## src/rtl/cordic_quad_restore.sv

```systemverilog
// Restores the full-circle angle of a vectoring-mode CORDIC result from the
// quadrant code captured when the sample entered the CORDIC pipeline.
module cordic_quad_restore #(
  parameter int ANGLE_W = 16,
  parameter int DEPTH   = 16,
  parameter int CNT_W   = 5
) (
  input  logic                      clk,
  input  logic                      reset,
  input  logic                      in_valid,
  input  logic                      x_in_MSB,
  input  logic                      y_in_MSB,
  input  logic                      res_valid,
  input  logic signed [ANGLE_W-1:0] theta_in,
  input  logic signed [ANGLE_W-1:0] mag_in,
  output logic                      out_valid,
  output logic signed [ANGLE_W-1:0] angle_out,
  output logic signed [ANGLE_W-1:0] mag_out,
  output logic [1:0]                quad_out,
  output logic [CNT_W-1:0]          fifo_count,
  output logic                      ovf_err,
  output logic                      unf_err
);

  localparam int PTR_W = (DEPTH > 1) ? $clog2(DEPTH) : 1;
  localparam logic [CNT_W-1:0] FULL_CNT = CNT_W'(DEPTH);
  localparam logic signed [ANGLE_W-1:0] PI_ANG = {1'b1, {(ANGLE_W-1){1'b0}}};

  // Maps a first-quadrant angle back into the quadrant the front end folded
  // it out of. Wraps modulo 2^ANGLE_W, so theta=0 in quadrant 2 lands on -pi.
  function automatic logic signed [ANGLE_W-1:0] quad_correct(
    input logic [1:0]                q,
    input logic signed [ANGLE_W-1:0] th
  );
    logic signed [ANGLE_W-1:0] r;
    case (q)
      2'b00:   r = th;
      2'b01:   r = PI_ANG - th;
      2'b11:   r = th - PI_ANG;
      default: r = -th;
    endcase
    return r;
  endfunction

  logic [1:0]                code_mem [DEPTH];
  logic [PTR_W-1:0]          wr_ptr;
  logic [PTR_W-1:0]          rd_ptr;
  logic [CNT_W-1:0]          count;

  logic                      empty;
  logic                      full;
  logic                      bypass;
  logic                      do_write;
  logic                      do_read;
  logic                      set_ovf;
  logic                      set_unf;
  logic [1:0]                push_code;

  logic                      vld_p0;
  logic [1:0]                q_p0;
  logic signed [ANGLE_W-1:0] angle_p0;

  logic                      vld_p1;
  logic [1:0]                quad_p1;
  logic signed [ANGLE_W-1:0] angle_p1;
  logic signed [ANGLE_W-1:0] mag_p1;

  // Stage p0: FIFO control, code selection and quadrant correction
  always_comb begin
    push_code = {y_in_MSB, x_in_MSB};
    empty     = (count == '0);
    full      = (count == FULL_CNT);
    // An empty FIFO with a simultaneous push hands the new code straight through.
    bypass    = in_valid & res_valid & empty;
    do_read   = res_valid & ~empty;
    do_write  = in_valid & ~bypass & (~full | res_valid);
    set_ovf   = in_valid & ~res_valid & full;
    set_unf   = res_valid & ~in_valid & empty;
    vld_p0    = res_valid;
    q_p0      = 2'b00;
    if (bypass) begin
      q_p0 = push_code;
    end else if (do_read) begin
      q_p0 = code_mem[rd_ptr];
    end
    angle_p0 = quad_correct(q_p0, theta_in);
  end

  // Storage is data only; occupancy tracking keeps stale entries unreachable.
  always_ff @(posedge clk) begin
    if (do_write) begin
      code_mem[wr_ptr] <= push_code;
    end
  end

  always_ff @(posedge clk or posedge reset) begin
    if (reset) begin
      wr_ptr  <= '0;
      rd_ptr  <= '0;
      count   <= '0;
      ovf_err <= 1'b0;
      unf_err <= 1'b0;
    end else begin
      if (do_write) begin
        wr_ptr <= wr_ptr + 1'b1;
      end
      if (do_read) begin
        rd_ptr <= rd_ptr + 1'b1;
      end
      case ({do_write, do_read})
        2'b10:   count <= count + 1'b1;
        2'b01:   count <= count - 1'b1;
        default: count <= count;
      endcase
      if (set_ovf) begin
        ovf_err <= 1'b1;
      end
      if (set_unf) begin
        unf_err <= 1'b1;
      end
    end
  end

  // Stage p1: registered result; data holds between results
  always_ff @(posedge clk or posedge reset) begin
    if (reset) begin
      vld_p1   <= 1'b0;
      quad_p1  <= 2'b00;
      angle_p1 <= '0;
      mag_p1   <= '0;
    end else begin
      vld_p1 <= vld_p0;
      if (vld_p0) begin
        quad_p1  <= q_p0;
        angle_p1 <= angle_p0;
        mag_p1   <= mag_in;
      end
    end
  end

  assign out_valid  = vld_p1;
  assign angle_out  = angle_p1;
  assign mag_out    = mag_p1;
  assign quad_out   = quad_p1;
  assign fifo_count = count;

endmodule

```

## config.mk

```make
export PLATFORM = ihp-sg13g2
export DESIGN_NAME = cordic_quad_restore
export DESIGN_NICKNAME = d
export VERILOG_FILES = /design/src/rtl/cordic_quad_restore.sv
export SDC_FILE = /design/constraint.sdc
export NUM_CORES = 1
export LEC_CHECK = 0
export BUFFER_PORTS_ARGS = -buffer_cell sg13g2_buf_2
export CAP_MARGIN = 10
export CORE_MARGIN = 20
export CORE_UTILIZATION = 25
export DETAILED_ROUTE_END_ITERATION = 10
export GPL_TIMING_DRIVEN = 0
export SYNTH_ARGS = -nofsm -noshare
export SYNTH_HDL_FRONTEND = slang
export SYNTH_SLANG_ARGS = --single-unit
```

## constraint.sdc

```tcl
create_clock -name clk -period 3.9 [get_ports clk]
set_clock_uncertainty 0.2 [all_clocks]
set_input_delay 0.585 -clock clk [delete_from_list [all_inputs] [get_ports clk]]
set_output_delay 0.585 -clock clk [all_outputs]
set_load 0.1 [all_outputs]
```

==> reports/summary.md, run 1 <==
### Outcome
- result of the run: complete, but fails checks
- violated checks: max-fanout violations

### Worst setup path
- critical path cell sequence: buf_4, buf_1, buf_4, buf_1, mux2_2, mux4_1, a221oi_1, xnor2_1, buf_1, buf_8, buf_1, nand3_1, nand4_1
- reg2reg path depth: 13
- slowest stage delay, CP: 0.27 ns
- Worst path depth: 13
- reg2reg start: rd_ptr[0]
- cell seen most often among critical-path stages: buf_1
- Crit-path slowest cell: buf_1
- cell family contributing the most delay on the critical path: buffers and inverters
- worst setup path startpoint: rd_ptr[0]
- kind of critical path: flop to flop
- buffer and inverter count on the worst path: 7
- category of the worst setup path capture point: flop
- capturing element of the worst setup path: angle_out[10]
- Worst Path Max Fanout: 8
- CP Launch Type: flop
- Critical Path RT: 3.87 ns
- capture instance of the worst register-to-register path: angle_out[10]
- critical path data arrival time: 2.95 ns
- R2R Setup Slk: 0.93 ns

### Synth
- number of instances in the synthesized netlist: 362
- number of different library cells in the post-synthesis netlist: 32
- Avg Cell Area, Syn: 20.6 um^2
- count of synthesis-stage warnings from yosys: 1
- main area contributors after synthesis: dfrbpq_1 (54%), mux2_1 (14%), nand3_1 (2.6%)
- number of synthesized register bits: 82
- post-synthesis cell type with the largest combined area: dfrbpq_1
- fraction of synthesized cell area taken by the top area cell type: 0.538
- leading register cell type out of synthesis: dfrbpq_1
- sequential-to-total area share from yosys stat: 0.538
- Syn Std Cell Area: 7460 um^2

### Power
- clock power share: 0.218
- portion of total power attributed to combinational logic: 0.365
- power density relative to cell area: 443 nW/um^2
- P_sw: 1330 uW
- sequential power share: 0.417
- Internal: 2830 uW
- switching fraction of total power: 0.320
- P_leak: 1.26 uW
- maximum vdd ir drop: 3.55 mV

### Clocking
- CTS tree: built
- post-CTS repair timing setup buffer count: 0
- CTS root buffer: buf_8
- Clock Pin Slew Worst Setup and Hold Paths: 0.03 ns
- Clk Latency, worst-skew pair: 0.29 ns
- post-cts sizing count: 0
- Max Root-Sink Buffers: 2
- Num Clock Sinks: 82
- total CTS buffers: 17
- total of hold buffers inserted after clock tree synthesis: 0
- level count of the clock H-tree: 4

### Detailed routing
- Metal3 Wirelength: 7.35 mm
- via count: 3169
- mean routed wirelength per cell: 29.8 um
- number of iterations in the first detailed-routing pass: 4
- post-detailed-route DRC marker count: 0
- Metal4 routed wirelength: 358 um
- Via density: 5.99
- Iteration-0 DRC Markers: 132
- total routed wirelength: 15.7 mm
- post-detailed-route count of antenna-violating nets: 0
- DRT Metal2 WL: 8.04 mm

### Final layout
- number of nets in the layout: 555
- ratio of cells with drive above 1 in the final layout: 0.227
- most common library cell in the layout ignoring fill and taps: dfrbpq_1
- commonest cells after routing, fill and taps aside: dfrbpq_1 (82), buf_2 (77), mux2_1 (58)
- Antenna Diode Count: 0
- count of non-filler cells in the finished layout: 529
- filler cell count: 1835
- post-synthesis to final-layout area growth: 26.2%

### Flow run
- Max-cap violations: 0

### Hold path
- Hold Path Class: flop to flop

### Floorplan
- number of placed I/O pins: 80
- Die H: 213 um
- width of the die: 213 um
- Starting Density: 0.260
- die footprint: 45300 um^2
- number of rows in the core area: 44
- placeable core region: 28700 um^2
- num tapcells: 0

### Placement
- global placer's final weighted congestion: 0.554
- final HPWL from detailed placement: 12.5 mm
- worst slack at placement: 0.905 ns
- IO Port Bufs: 77
- dpl cells: 498

### STA
- PnR worst setup slack: 0.926 ns
- minimum clock period: 2.97 ns
- hold violation total from the final report: 0
- pins over their slew limit: 0
- max-fanout violation count: 1
- slew at the pin closest to its max-slew limit: 0.367 ns
- Post-Route Setup TNS: 0 ns
- final count of negative-setup-slack endpoints: 0
- Final period util: 0.763
- setup repair after global routing missed its margin: no
- highest attainable clock frequency: 336 MHz
- max_slew headroom: 0.854

### Global route
- All-Layer GR Usage: 0.0467
- global-route wire length before repair: 23.7 mm
- initial antenna violation count: 0
- vias in the first global route: 3305
- pin count of the biggest net entering global routing: 17
- remaining global-route overflow: 0

-- registers in the layout, summed over array words and instances, names as in the netlist --
name        flops
code_mem       32
rd_ptr          4
unf_err         1
fifo_count      5
quad_out        2
ovf_err         1
wr_ptr          4
mag_out        16
angle_out      16
out_valid       1
-- through the flow --
| stage | area, um^2 | utilization | total power (uW) | hold slack, ns |
|---|---|---|---|---|
| final | 9410 | 0.328 | 4170 | 0.0836 |
| after floorplan | 7690 | - | 2910 | 0.0711 |
| after CTS | 9410 | 0.328 | 4190 | 0.0906 |
| after global routing | 9410 | 0.328 | 4340 | 0.108 |
| after global placement | 8380 | 0.293 | 3200 | 0.0774 |
| after detailed placement | 8590 | 0.300 | 3270 | 0.0815 |
-- synthesized netlist by cell type, types with 2 or more instances --
cell and instances:
or3_1 7, a21oi_1 3, nor2b_1 8, buf_4 7, buf_8 4, buf_1 11
a22oi_1 12, mux2_1 58, dfrbpq_1 82, nand3_1 21, nor2_1 24, or2_1 2
nand2_1 24, o21ai_1 6, nor4_1 8, nand2b_1 6, xor2_1 3, mux2_2 6
nor3_1 8, or4_1 2, and2_1 14, nand3b_1 2, xnor2_1 12, nand4_1 6
mux4_1 4, or3_2 6, and4_2 2, inv_1 9, a221oi_1 2
-- cell type report --
type	instances	area, um^2	area share
flip-flops and latches	82	4020	0.427
multi-input cells	248	3110	0.331
repair buffers	105	902	0.0958
clock buffers	17	749	0.0796
plain buffers	22	276	0.0293
tie cells	32	232	0.0247
clock inverters	14	76.2	0.00810
inverters	9	49.0	0.00520
-- routing by layer --
layer / GRT usage / share of wire / up-vias
Metal3: 0.0788 / 0.47 / 66
Metal1: - / - / 1652
Metal4: 0.000197 / 0.023 / 0
Metal5: 0 / 0 / -
Metal2: 0.111 / 0.51 / 1451
-- power groups by stage --
| stage | combinational, uW | sequential, uW | clock [uW] |
|---|---|---|---|
| 2_1_floorplan | 731 | 2180 | 0 |
| 3_3_place_gp | 1470 | 1740 | 0 |
| 3_5_place_dp | 1520 | 1750 | 0 |
| 4_1_cts | 1530 | 1740 | 918 |
| 5_1_grt | 1620 | 1770 | 951 |
| 6_report | 1520 | 1740 | 907 |
-- worst min path at each step --
stage               depth (start not counted)  slack (ns)  startpoint        end
floorplan                                   1        0.07   rd_ptr[3]  rd_ptr[3]
global placement                            1        0.08     ovf_err    ovf_err
detailed placement                          1        0.08     ovf_err    ovf_err
CTS                                         1        0.09     ovf_err    ovf_err
global route                                1        0.11     ovf_err    ovf_err
finish                                      1        0.08     ovf_err    ovf_err
-- cells by family (layout without fill, tap and decap cells) --
family,after synthesis,after routing,share of synthesized area
other cells,1,32,0.000973
flops,82,82,0.538
mux,68,68,0.178
xor+xnor,15,15,0.0292
simple gates,142,142,0.178
compound gates,23,23,0.0323
buf+inv,31,167,0.0435
No activity file was read; power rests on OpenSTA's default activity.
==> inputs of run 2 (changes only) <==
==> constraint.sdc (replaced) <==
create_clock -name clk -period 2.5 [get_ports clk]
set_clock_uncertainty 0.2 [all_clocks]
set_input_delay 0.375 -clock clk [delete_from_list [all_inputs] [get_ports clk]]
set_output_delay 0.375 -clock clk [all_outputs]
set_load 0.1 [all_outputs]
==> run 2 against run 1 <==
  * Wire length up 0.93%
  * Critical endpoint is now angle_out[4]
  * Via count is 1.5% higher
  * Sequential power up 56%
  * First-iteration DRC count fell by 8.3%
  * The flow still finishes with violations (max-fanout violations)
  * Maximum frequency up 25%
  * Global-route usage about the same
==> reports/summary.md, run 2 (same netlist as run 1, synthesis figures left out) <==
### Clocking
- Clock Pin Slew Worst Setup and Hold Paths: 0.03 ns, about the same
- Max Root-Sink Buffers: 2, unchanged
- level count of the clock H-tree: 4, unchanged
- CTS tree: built, unchanged
- Clk Latency, worst-skew pair: 0.29 ns, about the same
- CTS root buffer: buf_8, unchanged
- Num Clock Sinks: 82, unchanged
- total CTS buffers: 17, unchanged

### Floorplan
- Starting Density: 0.260, unchanged
- number of placed I/O pins: 80, unchanged
- placeable core region: 28700 um^2, unchanged
- number of rows in the core area: 44, unchanged
- Die H: 213 um, unchanged
- die footprint: 45300 um^2, unchanged
- num tapcells: 0, unchanged
- width of the die: 213 um, unchanged

### Detailed routing
- via count: 3215, was 3169
- number of iterations in the first detailed-routing pass: 4, unchanged
- post-detailed-route count of antenna-violating nets: 0, unchanged
- Via density: 6.01, was 5.99
- Iteration-0 DRC Markers: 121, was 132
- total routed wirelength: 15.9 mm, was 15.7 mm
- mean routed wirelength per cell: 29.7 um, was 29.8 um
- post-detailed-route DRC marker count: 0, unchanged

### Outcome
- result of the run: complete, but fails checks, unchanged
- violated checks: max-fanout violations, unchanged

### Global route
- global-route wire length before repair: 23.8 mm, was 23.7 mm
- pin count of the biggest net entering global routing: 17, unchanged
- remaining global-route overflow: 0, unchanged
- initial antenna violation count: 0, unchanged
- All-Layer GR Usage: 0.0470, was 0.0467
- vias in the first global route: 3326, was 3305

### STA
- final count of negative-setup-slack endpoints: 0, unchanged
- Final period util: 0.950, was 0.763
- max-fanout violation count: 1, unchanged
- slew at the pin closest to its max-slew limit: 0.366 ns, was 0.367 ns
- minimum clock period: 2.38 ns, was 2.97 ns
- PnR worst setup slack: 0.125 ns, was 0.926 ns
- hold violation total from the final report: 0, unchanged
- highest attainable clock frequency: 421 MHz, was 336 MHz
- pins over their slew limit: 0, unchanged
- max_slew headroom: 0.854, about the same

### Final layout
- flip-flop count of the largest register, all copies and words added: 32, unchanged
- commonest cells after routing, fill and taps aside: dfrbpq_1 (82), buf_2 (82), mux2_1 (58), was dfrbpq_1 (82), buf_2 (77), mux2_1 (58)
- ratio of cells with drive above 1 in the final layout: 0.237, was 0.227
- post-synthesis to final-layout area growth: 27.3%, was 26.2%
- number of nets in the layout: 561, was 555
- filler cell count: 1829, was 1835
- Antenna Diode Count: 0, unchanged
- Reg with most FFs: code_mem, unchanged

### Worst setup path
- kind of critical path: flop to flop, unchanged
- category of the worst setup path capture point: flop, unchanged
- Critical Path RT: 2.46 ns, was 3.87 ns
- CP Launch Type: flop, unchanged
- Worst Path Max Fanout: 8, unchanged
- Crit-path slowest cell: mux4_1, was buf_1
- slowest stage delay, CP: 0.21 ns, was 0.27 ns
- critical path cell sequence: buf_4, buf_2, buf_4, buf_4, mux2_2, mux4_1, a221oi_1, buf_2, xnor2_1, buf_8, buf_8, buf_2, or3_1, nand3_1, was buf_4, buf_1, buf_4, buf_1, mux2_2, mux4_1, a221oi_1, xnor2_1, buf_1, buf_8, buf_1, nand3_1, nand4_1
- critical path data arrival time: 2.34 ns, was 2.95 ns

### Power
- total power of the final layout: 6590 uW, was 4170 uW
- P_leak: 1.26 uW, about the same
- maximum vdd ir drop: 5.66 mV, was 3.55 mV
- power density relative to cell area: 694 nW/um^2, was 443 nW/um^2

### Placement
- IO Port Bufs: 77, unchanged
- worst slack at placement: -0.495 ns, was 0.905 ns
- final HPWL from detailed placement: 12.5 mm, unchanged
- global placer's final weighted congestion: 0.554, unchanged

### Hold path
- Hold Path Class: input pin to flop, was flop to flop

### Flow run
- Max-cap violations: 0, unchanged

run 2: area by class of cell:
| type | instances | area [um^2] | area share |
|---|---|---|---|
| multi-input cells | 248 | 3110 | 0.328 |
| clock inverters | 14 | 76.2 | 0.00802 |
| repair buffers | 111 | 987 | 0.104 |
| tie cells | 32 | 232 | 0.0245 |
| inverters | 9 | 49.0 | 0.00516 |
| clock buffers | 17 | 749 | 0.0789 |
| plain buffers | 22 | 276 | 0.0290 |
| flip-flops and latches | 82 | 4020 | 0.423 |
run 2: metal layers:
metal / vias to the layer above / wire length (um) / track usage
Metal3: 75 / 7380 / 0.0787
Metal2: 1478 / 8130 / 0.113
Metal5: - / 0 / 0
Metal1: 1662 / - / -
Metal4: 0 / 383 / 0.000197
run 2: worst max-delay path: cells and delay by family, from the launching register on:
family                    cells  cell delay (ns)
buffers and inverters         8             0.96
muxes                         2             0.41
and+or+nand+nor               2             0.21
DFF                           1             0.17
xor gates and xnor gates      1             0.15
AOI/OAI and AO/OA             1             0.14
run 2: final timing paths:
kind	from	endpoint	slack (ns)	cells after the start
max reg2reg	rd_ptr[0]	angle_out[4]	0.12	14
min in group asynchronous	reset	mag_out[15]	0.43	4
min	mag_in[8]	mag_out[8]	0.07	2
max in group asynchronous	reset	mag_out[5]	1.13	6
max	rd_ptr[0]	angle_out[4]	0.12	14
min reg2reg	ovf_err	ovf_err	0.08	1
run 2: per-stage QoR:
step	cells	utilization	TNS (ns)	area (um^2)	hold WS, ns
after global placement	470	0.293	0	8380	0.0774
after global routing	535	0.331	-0.0381	9500	0.0444
after CTS	534	0.331	0	9480	0.0492
after floorplan	393	-	0	7690	0.0711
final	535	0.331	0	9500	0.0723
after detailed placement	498	0.300	-5.80	8590	0.0815
run 2: repair_timing:
| action | 4_1_cts | 5_1_grt |
|---|---|---|
| setup buffers | 4 | 1 |
| pin swaps | 2 | 1 |
| endpoints found under the hold margin | 1 | 0 |
| gates resized for setup | 5 | 3 |
| endpoints found under the setup margin | 14 | 11 |
| hold buffers | 1 | 0 |
run 2: power by group:
group,total [uW],internal (uW),switching [uW]
registers,2710,2500,212
clock network,1410,973,438
logic,2470,1020,1450
total,6590,4490,2100
==> inputs of run 3 (changes only) <==
--- a/config.mk
+++ b/config.mk
@@ -11,6 +11,7 @@
 export CORE_UTILIZATION = 25
 export DETAILED_ROUTE_END_ITERATION = 10
 export GPL_TIMING_DRIVEN = 0
+export RECOVER_POWER = 50
 export SYNTH_ARGS = -nofsm -noshare
 export SYNTH_HDL_FRONTEND = slang
 export SYNTH_SLANG_ARGS = --single-unit
==> run 3 against run 2 <==
  * The flow still finishes with violations (max-fanout violations)
  * Combinational power is 2% lower
  * Global-route usage unchanged
  * Final cell count did not move
  * First-iteration DRC count is 19% higher
  * Sequential share of layout area is 0.35 points higher
  * Clock-buffer cell count unchanged
  * Clock power about the same
  * Design area is 0.82% lower
  * Utilization down 0.27 points
  * Sequential cell count stayed put
  * Critical path type unchanged
  * Critical endpoint unchanged
==> reports/summary.md, run 3 (same netlist as run 1, synthesis figures left out) <==
### Floorplan
- number of placed I/O pins: 80, unchanged
- Die H: 213 um, unchanged
- placeable core region: 28700 um^2, unchanged
- die footprint: 45300 um^2, unchanged
- width of the die: 213 um, unchanged
- num tapcells: 0, unchanged
- Starting Density: 0.260, unchanged
- number of rows in the core area: 44, unchanged

### Detailed routing
- post-detailed-route count of antenna-violating nets: 0, unchanged
- total routed wirelength: 15.8 mm, was 15.9 mm
- Metal4 routed wirelength: 334 um, was 383 um
- post-detailed-route DRC marker count: 0, unchanged
- Via density: 6.02, was 6.01
- Metal3 Wirelength: 7.33 mm, was 7.38 mm
- number of iterations in the first detailed-routing pass: 4, unchanged
- DRT Metal2 WL: 8.18 mm, was 8.13 mm
- mean routed wirelength per cell: 29.6 um, was 29.7 um
- via count: 3223, was 3215
- Iteration-0 DRC Markers: 144, was 121

### Hold path
- Hold Path Class: input pin to flop, unchanged

### Final layout
- Antenna Diode Count: 0, unchanged
- commonest cells after routing, fill and taps aside: dfrbpq_1 (82), buf_1 (77), mux2_1 (58), was dfrbpq_1 (82), buf_2 (82), mux2_1 (58)
- post-synthesis to final-layout area growth: 26.3%, was 27.3%
- Reg with most FFs: code_mem, unchanged
- Multi-input gate area: 3110 um^2, unchanged
- filler cell count: 1855, was 1829
- ratio of cells with drive above 1 in the final layout: 0.163, was 0.237
- most common library cell in the layout ignoring fill and taps: dfrbpq_1
- area taken by flip-flops and latches: 4020 um^2, unchanged
- flip-flop count of the largest register, all copies and words added: 32, unchanged
- Layout Cell Area excl Fill: 9420 um^2, was 9500 um^2
- final core utilization: 0.329, was 0.331
- number of nets in the layout: 561, unchanged

### Worst setup path
- Critical Path RT: 2.46 ns, about the same
- CP Launch Type: flop, unchanged
- critical path cell sequence: buf_4, buf_2, buf_4, buf_4, mux2_2, mux4_1, a221oi_1, buf_2, xnor2_1, buf_8, buf_8, buf_2, or3_1, nand3_1, unchanged
- kind of critical path: flop to flop, unchanged
- critical path data arrival time: 2.36 ns, was 2.34 ns
- Worst Path Max Fanout: 8, unchanged
- Crit-path slowest cell: mux4_1, unchanged
- slowest stage delay, CP: 0.21 ns, about the same
- category of the worst setup path capture point: flop, unchanged

### Clocking
- level count of the clock H-tree: 4, unchanged
- Max Root-Sink Buffers: 2, unchanged
- Clock Pin Slew Worst Setup and Hold Paths: 0.03 ns, about the same
- CTS root buffer: buf_8, unchanged
- Num Clock Sinks: 82, unchanged
- total CTS buffers: 17, unchanged
- Clk Latency, worst-skew pair: 0.29 ns, about the same
- CTS tree: built, unchanged

### Power
- power density relative to cell area: 695 nW/um^2, was 694 nW/um^2
- total power of the final layout: 6550 uW, was 6590 uW
- maximum vdd ir drop: 6.71 mV, was 5.66 mV
- switching fraction of total power: 0.320, was 0.318
- Internal: 4450 uW, was 4490 uW
- portion of total power attributed to combinational logic: 0.370, was 0.374
- clock power share: 0.216, was 0.214
- P_sw: 2100 uW, about the same
- P_leak: 1.26 uW, about the same
- sequential power share: 0.414, was 0.412

### Global route
- vias in the first global route: 3326, unchanged
- pin count of the biggest net entering global routing: 17, unchanged
- All-Layer GR Usage: 0.0470, unchanged
- global-route wire length before repair: 23.8 mm, unchanged
- initial antenna violation count: 0, unchanged
- remaining global-route overflow: 0, unchanged

### Placement
- final HPWL from detailed placement: 12.5 mm, unchanged
- Area after DPL: 8590 um^2, unchanged
- IO Port Bufs: 77, unchanged
- global placer's final weighted congestion: 0.554, unchanged

### STA
- Post-Route Setup TNS: 0 ns, unchanged
- pins over their slew limit: 0, unchanged
- final-layout worst hold slack: 0.0721 ns, was 0.0723 ns
- slew at the pin closest to its max-slew limit: 0.445 ns, was 0.366 ns
- highest attainable clock frequency: 418 MHz, was 421 MHz
- max-fanout violation count: 1, unchanged
- minimum clock period: 2.39 ns, was 2.38 ns
- final count of negative-setup-slack endpoints: 0, unchanged
- Final period util: 0.958, was 0.950
- hold violation total from the final report: 0, unchanged
- max_slew headroom: 0.822, was 0.854

### Outcome
- violated checks: max-fanout violations, unchanged
- result of the run: complete, but fails checks, unchanged

### Flow run
- Max-cap violations: 0, unchanged

-- run 3: power by group through the flow --
stage               Clock [uW]  Sequential, uW  Combinational (uW)
floorplan                    0            3400                1140
global placement             0            2710                2290
detailed placement           0            2730                2370
CTS                       1430            2720                2430
global route              1480            2760                2580
finish                    1410            2710                2420
-- run 3: path summary, 6_finish.rpt --
path,start,endpoint,slack [ns],cells after the start
setup / recovery,rd_ptr[0],angle_out[4],0.11,14
hold / removal,mag_in[8],mag_out[8],0.07,2
setup reg to reg,rd_ptr[0],angle_out[4],0.11,14
hold reg to reg,ovf_err,ovf_err,0.08,1
max in group asynchronous,reset,mag_out[5],1.15,6
min in group asynchronous,reset,mag_out[15],0.43,4
-- run 3: metal layers --
metal	track usage	share of wire	vias to the layer above
Metal1	-	-	1663
Metal2	0.113	0.52	1493
Metal3	0.0787	0.46	67
Metal4	0.000197	0.021	0
Metal5	0	0	-
-- run 3: cell type report --
cell class              instances  area share
inverters                       9     0.00520
clock buffers                  17      0.0795
tie cells                      32      0.0247
clock inverters                14     0.00809
plain buffers                  22      0.0285
flip-flops and latches         82       0.426
multi-input cells             248       0.330
repair buffers                111      0.0973
-- run 3: per-stage QoR --
step           instances  worst slack, ns
5_1_grt              535          -0.0381
2_1_floorplan        393            0.244
4_1_cts              534           0.0447
3_5_place_dp         498           -0.495
3_3_place_gp         470           0.0658
6_report             535            0.105
-- run 3: critical path: cells and delay by family (launching register included) --
kind                   cells  cell delay, ns
AND/OR/NAND/NOR            2            0.21
XOR/XNOR                   1            0.16
flip-flops                 1            0.17
multiplexers               2            0.41
AO/OA/AOI/OAI              1            0.14
buffers and inverters      8            0.96
-- run 3: repair_timing --
| action | in CTS | in global routing |
|---|---|---|
| resized for setup | 5 | 3 |
| endpoints found under the hold margin | 1 | 0 |
| hold buffers | 1 | 0 |
| setup buffers | 4 | 1 |
| endpoints found under the setup margin | 14 | 11 |
| pin swaps | 2 | 1 |
